===== src/rtl/qracc_sram_arbiter.sv =====
// Round-robin two-requester arbiter/sequencer for the QR-accelerator SRAM port; one transaction in flight, grants blocked by mac_busy_i.
// Optional grant counters enabled by defining QRACC_SRAM_ARB_GRANT_CNT_EN.
module qracc_sram_arbiter #(
  parameter int numRows = 128,
  parameter int numCols = 32,
  parameter int cntBits = 16,
  localparam int AW = $clog2(numRows)
) (
  input  logic               clk,
  input  logic               rst,
  input  logic               mac_busy_i,
  input  logic               rq0_valid_i,
  input  logic               rq0_wr_i,
  input  logic [AW-1:0]      rq0_addr_i,
  input  logic [numCols-1:0] rq0_wr_data_i,
  output logic               rq0_ready_o,
  input  logic               rq1_valid_i,
  input  logic               rq1_wr_i,
  input  logic [AW-1:0]      rq1_addr_i,
  input  logic [numCols-1:0] rq1_wr_data_i,
  output logic               rq1_ready_o,
  output logic               rd0_valid_o,
  output logic [numCols-1:0] rd0_data_o,
  output logic               rd1_valid_o,
  output logic [numCols-1:0] rd1_data_o,
  output logic               sram_rq_valid_o,
  output logic               sram_rq_wr_o,
  output logic [AW-1:0]      sram_addr_o,
  output logic [numCols-1:0] sram_wr_data_o,
  input  logic               sram_rq_ready_i,
  input  logic               sram_rd_valid_i,
  input  logic [numCols-1:0] sram_rd_data_i,
  output logic               idle_o,
  output logic               err_o,
  output logic [cntBits-1:0] grant_cnt0_o,
  output logic [cntBits-1:0] grant_cnt1_o
);

  typedef enum logic [1:0] {S_IDLE, S_REQ, S_RD} state_t;

  state_t state, state_nxt;
  logic   last_grant;
  logic   owner;
  logic   grant0, grant1;
  logic   rd_done;

  always_ff @(posedge clk or posedge rst) begin
    if (rst) state <= S_IDLE;
    else     state <= state_nxt;
  end

  always_comb begin
    state_nxt = state;
    case (state)
      S_IDLE:  if (grant0 || grant1) state_nxt = S_REQ;
      S_REQ:   if (sram_rq_ready_i) state_nxt = sram_rq_wr_o ? S_IDLE : S_RD;
      S_RD:    if (sram_rd_valid_i) state_nxt = S_IDLE;
      default: state_nxt = S_IDLE;
    endcase
  end

  // Tie-break favours the requester that did not win last time.
  always_comb begin
    grant0          = 1'b0;
    grant1          = 1'b0;
    sram_rq_valid_o = 1'b0;
    idle_o          = 1'b0;
    case (state)
      S_IDLE: begin
        idle_o = 1'b1;
        grant0 = !mac_busy_i && rq0_valid_i && (!rq1_valid_i || last_grant);
        grant1 = !mac_busy_i && rq1_valid_i && (!rq0_valid_i || !last_grant);
      end
      S_REQ:   sram_rq_valid_o = 1'b1;
      default: ;
    endcase
    rq0_ready_o = grant0;
    rq1_ready_o = grant1;
  end

  assign rd_done = (state == S_RD) && sram_rd_valid_i;

  always_ff @(posedge clk or posedge rst) begin
    if (rst) begin
      sram_rq_wr_o   <= 1'b0;
      sram_addr_o    <= '0;
      sram_wr_data_o <= '0;
      owner          <= 1'b0;
      last_grant     <= 1'b1;
    end else if (grant0) begin
      sram_rq_wr_o   <= rq0_wr_i;
      sram_addr_o    <= rq0_addr_i;
      sram_wr_data_o <= rq0_wr_data_i;
      owner          <= 1'b0;
      last_grant     <= 1'b0;
    end else if (grant1) begin
      sram_rq_wr_o   <= rq1_wr_i;
      sram_addr_o    <= rq1_addr_i;
      sram_wr_data_o <= rq1_wr_data_i;
      owner          <= 1'b1;
      last_grant     <= 1'b1;
    end
  end

  // Read data is registered once and steered to the owner only.
  always_ff @(posedge clk or posedge rst) begin
    if (rst) begin
      rd0_valid_o <= 1'b0;
      rd1_valid_o <= 1'b0;
      rd0_data_o  <= '0;
      rd1_data_o  <= '0;
      err_o       <= 1'b0;
    end else begin
      rd0_valid_o <= rd_done && !owner;
      rd1_valid_o <= rd_done && owner;
      if (rd_done && !owner) rd0_data_o <= sram_rd_data_i;
      if (rd_done && owner)  rd1_data_o <= sram_rd_data_i;
      if (sram_rd_valid_i && (state != S_RD)) err_o <= 1'b1;
    end
  end

`ifdef QRACC_SRAM_ARB_GRANT_CNT_EN
  logic [cntBits-1:0] cnt0, cnt1;

  always_ff @(posedge clk or posedge rst) begin
    if (rst) begin
      cnt0 <= '0;
      cnt1 <= '0;
    end else begin
      if (grant0 && (cnt0 != '1)) cnt0 <= cnt0 + 1'b1;
      if (grant1 && (cnt1 != '1)) cnt1 <= cnt1 + 1'b1;
    end
  end

  assign grant_cnt0_o = cnt0;
  assign grant_cnt1_o = cnt1;
`else
  assign grant_cnt0_o = '0;
  assign grant_cnt1_o = '0;
`endif

endmodule


===== config.mk =====
export PLATFORM = ihp-sg13g2
export DESIGN_NAME = qracc_sram_arbiter
export DESIGN_NICKNAME = d
export VERILOG_FILES = /design/src/rtl/qracc_sram_arbiter.sv
export SDC_FILE = /design/constraint.sdc
export NUM_CORES = 1
export LEC_CHECK = 0
export BUFFER_PORTS_ARGS = -buffer_cell sg13g2_buf_4
export CAP_MARGIN = 40
export CORE_AREA = 24 24 159 162
export CTS_BUF_LIST = sg13g2_buf_2
export DETAILED_ROUTE_END_ITERATION = 10
export DIE_AREA = 0 0 183 186
export PLACE_DENSITY = 0.83
export SYNTH_ARGS = -nofsm -noshare
export SYNTH_HDL_FRONTEND = slang
export SYNTH_SLANG_ARGS = --single-unit

===== constraint.sdc =====
create_clock -name clk -period 3 [get_ports clk]
set_input_delay 0.3 -clock clk [delete_from_list [all_inputs] [get_ports clk]]
set_output_delay 0.3 -clock clk [all_outputs]
set_load 0.1 [all_outputs]

Yosys cells after proc, flatten, opt, wreduce, memory -nomap -nowiden:

Cells that the tools add are included.

* bits in registers: 111
* latch bits: 0
* RAM bits: 0
* ROM bits: 0
* input bits: 119
* output and inout port bits: 143
* logic and storage cells: 53
* memories: 0

* add/subtract/negate cells: 0
* $mul: 0
* divide/modulo/power cells: 0
* $lt $le $gt $ge: 0
* eq/ne operators: 6
* shift-type cells: 0
* multiplexer cells: 17
* bitwise operators: 0
* reductions and logical operators: 19

Operators with widths (count)
* $mux W32: 2
* $mux W7: 2
* $logic_and A1 B1 Y1: 8
* $mux W1: 8
* $mux W2: 4
* $ne A2 B2 Y1 const B: 4
* $pmux W2 S3: 1
* $logic_not A1 Y1: 5
* $logic_or A1 B1 Y1: 3
* $reduce_and A3 Y1: 1
* $eq A2 B1 Y1 const B: 1
* $eq A2 B2 Y1 const B: 1
* $logic_not A2 Y1: 1
* $reduce_bool A2 Y1: 1

Logic depth before layout (Yosys ltp):

Gate-level depths: netlist of the first run.

* word-level depth: 7
* depth in mapped cells: 6
* mapped depth without buffers: 5

Least setup slack after synthesis of the first run:

No wires, ideal clock.

* path type: flip-flop to flip-flop
* start point: register state[0]
* end point: register state[1]
* library setup time: 0.128 ns
* data arrival time: 1.160 ns
* required time: 2.872 ns
* setup slack: 1.712 ns
* stages on the path, launching flop included: 4
* path buffers: 0
* period minus slack after synthesis: 1.288 ns
* path through: dfrbpq_1 nor2b_1 nand3b_1 o21ai_1

* longest elaborated chain between the ends: 5
* elaborated cells between the ends (all ways): 11
* classes of those cells: eq/ne: 5; mux: 3; reduce/logical: 3

RTL lines
* start, declared: line 41 `state_t state, state_nxt;`
* start signal, assigned: line 49 `else state <= state_nxt;`
* $logic_not A2 Y1: line 54, 68
* $mux W1: line 68 `case (state)`
* $logic_or A1 B1 Y1: line 55 `S_IDLE: if (grant0 || grant1) state_nxt = S_REQ;`
* $ne A2 B2 Y1 (no source line)
* $reduce_and A3 Y1 (no source line)

Parallel ways exist; a longest one is shown, timed or not.
A chain may end at the register's enable or synchronous reset.

Final worst setup path of the first run:

* start point: register state[0]
* end point: output port rq0_ready_o

* longest elaborated chain between the ends: 2

RTL lines
* $logic_not A2 Y1: line 68
* $mux W1: line 68
* end, declared: line 16 `output logic rq0_ready_o,`

Every way passes these cells.

==> results.ini, run 1 <==
[worst_setup_path]
cp_top_family = buffers and inverters
worstPathMaxFanout = 8
crit_path_max_incr_delay_ns = 0.25
worst-setup-path-type = reg2out
crit_path_end_kind = primary output
start_kind = flip-flop
crit_arrival_ns = 1.41
crit_required_ns = 2.70
crit_chain = nor3_2 -> and3_1 -> buf_1 -> buf_4
cp_num_buf_inv = 2
crit_slowest_cell = dfrbpq_1

[synth]
yosysSeqAreaShare_pct = 63.78
synth_flop_cell = dfrbpq_1
syn_inst = 386
synth.distinct_cells = 23
synth-seq-cells = 111
syn_avg_cell_area_um2 = 22.09
syn-cell-area_um2 = 8528
yosysWarnings = 1

[floorplan]
ioPinCount = 262
tapCellCount = 0
num_rows = 35
fp.dieW_um = 183
die_area_um2 = 34040
die_h_um = 186
start_util_pct = 47.79
core-area_um2 = 17840

[timing]
layout_worst_path_cycle_share_pct = 56.94
hold_ws_ns = 0.1203
setup_tns_ns = 0
grt_setup_unrepaired = no
hold_violations = 0
final.setup_skew_ns = 0.008287
fin_ws_ns = 1.292
finalSetupViolations = 0
clock.fmax_mhz = 585.4
worst_pin_slew_ns = 0.3996
drv_fanout = 1
period_needed_ns = 1.708
slew_headroom_pct = 84.06
maxSlewViolCount = 0

[placement]
hpwl_mm = 19.31
numPortBuffers = 229
gp_congestion = 0.6139
dpl_worst_slack_ns = 1.365

[clocking]
clock_path_buffers = 2
htreeDepth = 4
cts_tree = done
clk-insertion-delay-late_ns = 0.34
cts_buffers = 17
clkTransAtPathRegs_ns = 0.08
cts_sinks = 111
cts_setup_buffers = 0
postCtsHoldBufs = 0
cts-root-buf = buf_2
ctsResizeCount = 0

[layout]
seq_area_um2 = 5438
antennaDiodeCount = 0
syn_to_final_growth_pct = 40.83
mostFrequentLayoutCell = buf_4
fill_cells = 818
post_route_cells_drive_above_1_share_pct = 39.63
multi_input_area_um2 = 2477
layout.nets = 771
final_cell_mix = 229 x buf_4, 111 x dfrbpq_1, 71 x nand2_1

[power]
powerDensity_nw_per_um2 = 618.1
p_leak_nw = 470.0
ir_drop_mv = 6.282

[global_route]
gr-total-overflow = 0
grt_pass1_vias = 4062
grtUsageTotal_pct = 8.750
grt_pass1_wl_mm = 32.00
antenna_found_initial = 0
grt_max_degree = 17

[outcome]
violations = fanout limit
status = complete, but fails checks

[min_path]
hold_path.class = in2reg

[routing]
via_per_inst = 5.575
wl_mm = 22.36
first_pass_iters = 4
ant_nets = 0
drt_iter0_drc = 159
drc = 0
vias = 3629
wl_per_cell_um = 34.35

[flow_run]
max-cap-violations = 0

-- path summary, 6_finish.rpt --
path	from	to	slack, ns	cells after the start
setup / recovery	state[0]	rq0_ready_o	1.29	4
max in group asynchronous	rst	sram_wr_data_o[30]	1.99	5
hold reg to reg	sram_wr_data_o[0]	sram_wr_data_o[0]	0.30	2
setup reg to reg	state[0]	sram_addr_o[0]	1.47	7
min in group asynchronous	rst	rd0_data_o[9]	0.31	2
hold / removal	rq0_addr_i[2]	sram_addr_o[2]	0.12	3
-- registers in the layout, summed over array words and instances, names as in the netlist --
| register | cells |
|---|---|
| last_grant | 1 |
| sram_addr_o | 7 |
| owner | 1 |
| err_o | 1 |
| rd1_data_o | 32 |
| rd1_valid_o | 1 |
| sram_rq_wr_o | 1 |
| rd0_valid_o | 1 |
| rd0_data_o | 32 |
| sram_wr_data_o | 32 |
| state | 2 |
-- stage by stage --
stage	total power [W]	instance area, um^2	std cells	utilization [%]
after global placement	0.007040	11850	633	66.41
after CTS	0.007466	12010	651	67.30
after floorplan	0.005958	8753	417	-
after global routing	0.007662	12010	651	67.30
final	0.007423	12010	651	67.30
after detailed placement	0.007088	11850	633	66.41
-- power breakdown --
part / switching (W) / internal (W)
clock: 0.000286 / 0.000112
combinational: 0.00285 / 0.00104
sequential: 0.000249 / 0.00289
total: 0.00338 / 0.00404
-- layout make-up --
class | count | area share, %
clock buffer | 17 | 1.284
clock inverter | 1 | 0.04532
inverter | 14 | 0.6799
multi-input combinational | 206 | 20.62
sequential | 111 | 45.28
tie | 32 | 1.934
timing repair buffer | 270 | 30.16
-- worst register-to-register path, stage delays in order, from the launching register on --
cell      delay (ns)
dfrbpq_1        0.25
nor3_2          0.16
and3_1          0.25
buf_1           0.19
buf_1           0.20
buf_1           0.22
a21oi_2         0.06
a22oi_1         0.08
-- cell usage after synthesis (3+ instances only) --
cell,instances,area [um^2]
dfrbpq_1,111,5438
nand2_1,71,515.3
mux2_1,64,1161
a22oi_1,40,433.9
buf_1,34,246.8
inv_1,13,70.76
a21oi_2,10,145.2
buf_2,9,81.65
buf_4,7,101.6
buf_8,4,94.35
a21oi_1,3,27.22
and3_1,3,38.10
nand2b_1,3,27.22
-- logic make-up after synthesis --
| kind of cell | Yosys count | share of synthesized area (%) |
|---|---|---|
| AO/OA/AOI/OAI | 57 | 7.622 |
| buffers and inverters | 68 | 7.108 |
| flip-flops | 111 | 63.78 |
| multiplexers | 64 | 13.62 |
| other | 1 | 0.08512 |
| AND/OR/NAND/NOR | 85 | 7.789 |
-- metal layers --
metal | wire length, um | part of all wire [%] | GRT usage, %
Metal5 | 0 | 0 | 0
Metal2 | 11320 | 51 | 20.89
Metal3 | 10700 | 48 | 14.79
Metal4 | 344 | 1.5 | 0
No activity file was read; power rests on OpenSTA's default activity.
==> run 2: changes to the inputs <==
Settings changed: ABC_AREA set to 1, CORE_AREA 24 24 159 162 to 24 24 166 169, DIE_AREA 0 0 183 186 to 0 0 190 193, PLACE_DENSITY 0.83 to 0.8.
Clock period 3 ns to 1.43 ns, I/O delays scaled along.
==> run 2 against run 1 <==
Effect of this change:
- the run still ends with fanout limit unresolved
- synthesized area is 2.3% higher
- clock power rose by 120%
- non-clock buffer count is 117 higher
- total power increased by 100%
- sequential share of layout area fell by 6.4 points
- critical path depth grew 1
- synthesized cell count grew 34%
==> results.ini, run 2 <==
[outcome]
status = complete, but fails checks  ; unchanged
violations = fanout limit  ; unchanged

[synth]
yosysSeqAreaShare_pct = 62.36  ; was 63.78%
syn-cell-area_um2 = 8720  ; was 8528 um^2
syn_inst = 517  ; was 386
synth-seq-cells = 111  ; unchanged
synth.distinct_cells = 21  ; was 23
synth_common_cells = 123 x nand2_1, 111 x dfrbpq_1, 91 x o21ai_1  ; was 111 x dfrbpq_1, 71 x nand2_1, 64 x mux2_1
synth_flop_cell = dfrbpq_1  ; unchanged
syn_avg_cell_area_um2 = 16.87  ; was 22.09 um^2
yosys-top-cells-area = dfrbpq_1 62%, nand2_1 10%, o21ai_1 9.5%, inv_1 3.4%, buf_1 3.2%  ; was dfrbpq_1 64%, mux2_1 14%, nand2_1 6.0%, a22oi_1 5.1%, buf_1 2.9%
yosysWarnings = 1  ; unchanged
yosysMostFrequentCell = nand2_1  ; was dfrbpq_1
synth_top_cell_area_share_pct = 62.36  ; was 63.78%
synth_top_area_cell = dfrbpq_1  ; unchanged

[timing]
clock.fmax_mhz = 779.2
grt_setup_unrepaired = no  ; unchanged
drv_fanout = 1  ; unchanged
final.setup_skew_ns = 0.01436  ; was 0.008287 ns
maxSlewViolCount = 0  ; unchanged
period_needed_ns = 1.283
hold_violations = 0  ; unchanged
finalSetupViolations = 0  ; unchanged
setup_tns_ns = 0  ; unchanged
slew_headroom_pct = 86.37  ; was 84.06%
layout_worst_path_cycle_share_pct = 89.75
worst_pin_slew_ns = 0.3417  ; was 0.3996 ns

[routing]
drt_iter0_drc = 314  ; was 159
wl_per_cell_um = 31.10  ; was 34.35 um
wl_mm = 27.77  ; was 22.36 mm
first_pass_iters = 4  ; unchanged
drc = 0  ; unchanged
ant_nets = 0  ; unchanged
via_per_inst = 5.568  ; was 5.575
vias = 4972  ; was 3629

[layout]
post_route_cells_drive_above_1_share_pct = 30.91  ; was 39.63%
antennaDiodeCount = 0  ; unchanged
layout.nets = 1013  ; was 771
top_regs = rd0_data_o x32, rd1_data_o x32, sram_wr_data_o x32  ; unchanged
fill_cells = 824  ; was 818
multi_input_area_um2 = 2433  ; was 2477 um^2
mostFrequentLayoutCell = buf_4  ; unchanged
seq_area_um2 = 5438  ; unchanged
syn_to_final_growth_pct = 60.38  ; was 40.83%
final_util_pct = 70.62  ; was 67.30%
final_cell_mix = 230 x buf_4, 123 x nand2_1, 111 x dfrbpq_1  ; was 229 x buf_4, 111 x dfrbpq_1, 71 x nand2_1

[clocking]
cts_sinks = 111  ; unchanged
clkTransAtPathRegs_ns = 0.09  ; was 0.08 ns
htreeDepth = 4  ; unchanged
cts-root-buf = buf_2  ; unchanged
cts_buffers = 17  ; unchanged
clk-insertion-delay-late_ns = 0.34  ; about the same
cts_tree = done  ; unchanged
clock_path_buffers = 2  ; unchanged

[floorplan]
core-area_um2 = 19800  ; was 17840 um^2
ioPinCount = 262  ; unchanged
fp.dieW_um = 190  ; was 183 um
num_rows = 37  ; was 35
die_h_um = 193  ; was 186 um
start_util_pct = 44.03  ; was 47.79%
die_area_um2 = 36670  ; was 34040 um^2
tapCellCount = 0  ; unchanged

[global_route]
grt_pass1_wl_mm = 38.94  ; was 32.00 mm
grt_pass1_vias = 4964  ; was 4062
gr-total-overflow = 0  ; unchanged
antenna_found_initial = 0  ; unchanged
grt_max_degree = 17  ; unchanged
grtUsageTotal_pct = 9.651  ; was 8.750%

[worst_setup_path]
crit_path_max_incr_delay_ns = 0.24  ; was 0.25 ns
worst-setup-path-type = reg2out  ; unchanged
start_kind = flip-flop  ; unchanged
crit_arrival_ns = 1.14  ; was 1.41 ns
crit_chain = nor2_2 -> nand2_2 -> nor2b_2 -> buf_2 -> buf_8  ; was nor3_2 -> and3_1 -> buf_1 -> buf_4
worstPathMaxFanout = 7  ; was 8
crit_slowest_cell = dfrbpq_1  ; unchanged
crit_path_end_kind = primary output  ; unchanged
crit_required_ns = 1.29  ; was 2.70 ns

[power]
powerDensity_nw_per_um2 = 1084  ; was 618.1 nW/um^2
p_leak_nw = 512.3  ; was 470.0 nW
combPwrFrac_pct = 52.1  ; was 52.4%
seqPwrFrac_pct = 42.2  ; was 42.3%
p_sw_w = 0.006972  ; was 0.003383 W
ir_drop_mv = 12.95  ; was 6.282 mV
clockPowerShare_pct = 5.7  ; was 5.4%
p_int_w = 0.008190  ; was 0.004039 W
power_switching_share_pct = 45.98  ; was 45.58%

[flow_run]
max-cap-violations = 0  ; unchanged

[min_path]
hold_path.class = in2reg  ; unchanged

[placement]
hpwl_mm = 20.33  ; was 19.31 mm
numPortBuffers = 229  ; unchanged
gp_congestion = 0.6406  ; was 0.6139

run 2: changes by cell type after synthesis, sizes merged, moves of 2 or more:
cell / previous run / this run
nand2: 71 / 127
a21o: 2 / 0
nor2: 2 / 16
a22oi: 40 / 14
buf: 54 / 60
o21ai: 2 / 91
mux2: 64 / 0
nand3: 1 / 20
inv: 14 / 57
and3: 3 / 0
run 2: kinds of logic after synthesis:
logic type	after synthesis	share of synthesized area, %
compound gates	118	12.56
buf+inv	117	9.655
flops	111	62.36
other cells	1	0.08323
simple gates	170	15.34
run 2: stage by stage:
stage / total power, W / setup WS (ns) / hold WS [ns] / cell area [um^2] / cells
after floorplan: 0.01186 / 0.06613 / 0.2529 / 8950 / 548
after global placement: 0.01400 / 0.2586 / 0.2804 / 12220 / 777
after detailed placement: 0.01413 / 0.2303 / 0.2845 / 12220 / 777
after CTS: 0.01509 / 0.04017 / 0.00008851 / 13640 / 873
after global routing: 0.01566 / 0.01759 / 0.0003741 / 13990 / 893
final: 0.01516 / 0.1466 / 0.03083 / 13990 / 893
run 2: power groups by stage:
| stage | logic [W] | clock network, W | registers (W) |
|---|---|---|---|
| 3_5_place_dp | 0.00764 | 0 | 0.00649 |
| 5_1_grt | 0.00819 | 0.000994 | 0.00648 |
| 6_report | 0.00789 | 0.000867 | 0.00640 |
| 3_3_place_gp | 0.00755 | 0 | 0.00645 |
| 4_1_cts | 0.00780 | 0.000896 | 0.00639 |
| 2_1_floorplan | 0.00144 | 0 | 0.0104 |
run 2: final timing paths:
kind | from | endpoint | slack [ns] | cells after the start
max reg2reg | state[1] | sram_wr_data_o[28] | 0.17 | 8
max | state[1] | rq1_ready_o | 0.15 | 5
max in group asynchronous | rst | rd0_data_o[26] | 0.89 | 4
min in group asynchronous | rst | sram_wr_data_o[2] | 0.09 | 2
min reg2reg | rd1_data_o[14] | rd1_data_o[14] | 0.31 | 2
min | rq1_wr_data_i[8] | sram_wr_data_o[8] | 0.03 | 3
run 2: timing repair:
action / in CTS / in global routing
gates resized for setup: 3 / 3
pin swaps: 0 / 1
setup buffers: 2 / 1
endpoints found under the setup margin: 2 / 2
hold buffers: 76 / 19
endpoints found under the hold margin: 92 / 17
run 2: cell type report:
type	count	share of cell area, %
timing repair buffer	387	38.64
sequential	111	38.88
clock inverter	1	0.03892
clock buffer	17	1.103
multi-input combinational	288	17.40
inverter	57	2.283
tie	32	1.661
run 2: worst max-delay path, delay by kind of cell (launching register included):
kind	cells	cell delay, ns
flip-flops	1	0.24
buffers and inverters	2	0.27
AND/OR/NAND/NOR	3	0.29
run 2: metal layers:
metal	wire [um]	GRT usage, %	part of all wire (%)	vias to the layer above
Metal4	980	0.4939	3.5	0
Metal5	0	0	0	-
Metal3	11950	14.79	43	137
Metal2	14840	24.56	53	2398
Metal1	-	-	-	2437
==> run 3: changes to the inputs <==
Settings changed: SETUP_SLACK_MARGIN set to 0.15.
==> run 3 against run 2 <==
Effect of this change:
- the run still ends with fanout limit unresolved
- sequential power hardly changed
- clock skew decreased by 0.0012 ns
- clock power down 3.3%
- total power is 0.84% higher
- combinational power up 2%
- worst setup slack better by 0.040 ns
- sequential cell count did not move
- utilization increased by 2.0 points
- critical path type unchanged
==> results.ini, run 3 (synthesized netlist as in run 2, its figures left out) <==
[power]
ir_drop_mv = 20.45  ; was 12.95 mV
p_leak_nw = 495.2  ; was 512.3 nW
powerDensity_nw_per_um2 = 1063  ; was 1084 nW/um^2
power_w = 0.01529  ; was 0.01516 W

[routing]
wl_per_cell_um = 31.10  ; about the same
ant_nets = 0  ; unchanged
drc = 0  ; unchanged
vias = 5086  ; was 4972
wl_mm = 28.52  ; was 27.77 mm
drt_iter0_drc = 379  ; was 314
first_pass_iters = 4  ; unchanged
via_per_inst = 5.546  ; was 5.568

[worst_setup_path]
crit_arrival_ns = 1.10  ; was 1.14 ns
r2r-start = state[1]  ; unchanged
crit_required_ns = 1.29  ; about the same
worstPathMaxFanout = 7  ; unchanged
start_kind = flip-flop  ; unchanged
worst-setup-path-type = reg2out  ; unchanged
startpoint = state[1]  ; unchanged
reg2reg_depth = 7  ; was 8
crit_path_end_kind = primary output  ; unchanged

[placement]
hpwl_mm = 20.08  ; was 20.33 mm
numPortBuffers = 229  ; unchanged
gp_congestion = 0.6212  ; was 0.6406
dpl_cell_area_um2 = 12240  ; was 12220 um^2

[global_route]
antenna_found_initial = 0  ; unchanged
grt_pass1_vias = 5081  ; was 4964
gr-total-overflow = 0  ; unchanged
grt_pass1_wl_mm = 39.46  ; was 38.94 mm
grtUsageTotal_pct = 9.815  ; was 9.651%
grt_max_degree = 17  ; unchanged

[floorplan]
start_util_pct = 44.03  ; unchanged
core-area_um2 = 19800  ; unchanged
fp.dieW_um = 190  ; unchanged
tapCellCount = 0  ; unchanged
die_area_um2 = 36670  ; unchanged
num_rows = 37  ; unchanged
die_h_um = 193  ; unchanged
ioPinCount = 262  ; unchanged

[clocking]
cts-root-buf = buf_2  ; unchanged
clk-insertion-delay-late_ns = 0.35  ; was 0.34 ns
clkTransAtPathRegs_ns = 0.08  ; was 0.09 ns
cts_tree = done  ; unchanged
cts_buffers = 17  ; unchanged
htreeDepth = 4  ; unchanged
clock_path_buffers = 2  ; unchanged
cts_sinks = 111  ; unchanged

[timing]
drv_fanout = 1  ; unchanged
hold_violations = 0  ; unchanged
grt_setup_unrepaired = yes  ; was no
slew_headroom_pct = 90.91  ; was 86.37%
period_needed_ns = 1.244  ; was 1.283 ns
finalSetupViolations = 0  ; unchanged
clock.fmax_mhz = 804.1  ; was 779.2 MHz
worst_pin_slew_ns = 0.2279  ; was 0.3417 ns
layout_worst_path_cycle_share_pct = 86.96  ; was 89.75%
setup_tns_ns = 0  ; unchanged
maxSlewViolCount = 0  ; unchanged
final.setup_skew_ns = 0.01316  ; was 0.01436 ns
hold_ws_ns = 0.04129  ; was 0.03083 ns

[layout]
top_regs = rd0_data_o x32, rd1_data_o x32, sram_wr_data_o x32  ; unchanged
post_route_cells_drive_above_1_share_pct = 30.86  ; was 30.91%
final_cell_mix = 229 x buf_4, 123 x nand2_1, 109 x dfrbpq_1  ; was 230 x buf_4, 123 x nand2_1, 111 x dfrbpq_1
mostFrequentLayoutCell = buf_4  ; unchanged
fill_cells = 812  ; was 824
antennaDiodeCount = 0  ; unchanged
syn_to_final_growth_pct = 65.00  ; was 60.38%
layout.nets = 1037  ; was 1013
fin_area_um2 = 14390  ; was 13990 um^2

[flow_run]
max-cap-violations = 0  ; unchanged

[min_path]
hold_path.class = in2reg  ; unchanged
hold_path_startpoint = rq1_addr_i[2]  ; was rq1_wr_data_i[8]
hold_depth = 3  ; unchanged

[outcome]
status = complete, but fails checks  ; unchanged
violations = fanout limit  ; unchanged

-- run 3: cell count changes in the layout (fill, tap and decap cells not counted) --
cell / previous run / this run
dlygate4sd3_1: 95 / 107
buf_1: 51 / 58
buf_16: 0 / 3
buf_2: 25 / 28
dfrbpq_1: 111 / 109
dfrbpq_2: 0 / 2
buf_4: 230 / 229
inv_2: 2 / 1
inv_4: 1 / 2
-- run 3: per-stage QoR --
stage	utilization, %	worst slack [ns]	instances
final	72.65	0.1864	917
after global routing	72.65	0.07328	917
after CTS	70.54	0.1445	890
after detailed placement	61.81	0.1930	780
after global placement	61.78	0.2424	779
after floorplan	-	0.1450	548
-- run 3: where the power goes --
group / switching, W / internal [W]
Combinational: 0.00589 / 0.00216
Sequential: 0.000503 / 0.00590
Clock: 0.000602 / 0.000236
-- run 3: timing repair --
action | in CTS | in global routing
pin swaps | 2 | 6
setup endpoints to repair | 2 | 58
hold buffers | 90 | 17
gates cloned | 0 | 0
hold endpoints to repair | 101 | 13
setup buffers | 2 | 10
resized for setup | 12 | 8
-- run 3: critical path, cell delays in order (launching register included) --
cell and delay (ns):
dfrbpq_2 0.22, nor2_2 0.10, nand2_2 0.07, nor2_2 0.09, buf_8 0.10, buf_16 0.07, buf_16 0.08
-- run 3: layout make-up --
type	count	area, um^2	share of cell area (%)
timing repair buffer	411	5799	40.30
multi-input combinational	288	2433	16.91
tie	32	232.2	1.614
clock buffer	17	154.2	1.072
inverter	57	323.0	2.245
clock inverter	1	5.443	0.03783
sequential	111	5441	37.82
-- run 3: final timing paths --
kind	end	slack (ns)
max in group asynchronous	rd1_data_o[19]	0.51
max reg2reg	sram_wr_data_o[23]	0.19
min	sram_addr_o[2]	0.04
max	rq0_ready_o	0.19
min in group asynchronous	rd1_data_o[1]	0.39
min reg2reg	err_o	0.30
-- run 3: routing by layer --
| metal | GRT usage, % | routed length [um] | vias up |
|---|---|---|---|
| Metal1 | - | - | 2484 |
| Metal2 | 25.14 | 15130 | 2403 |
| Metal3 | 15.05 | 12040 | 197 |
| Metal4 | 0.3211 | 1334 | 2 |
| Metal5 | 0 | 10 | - |
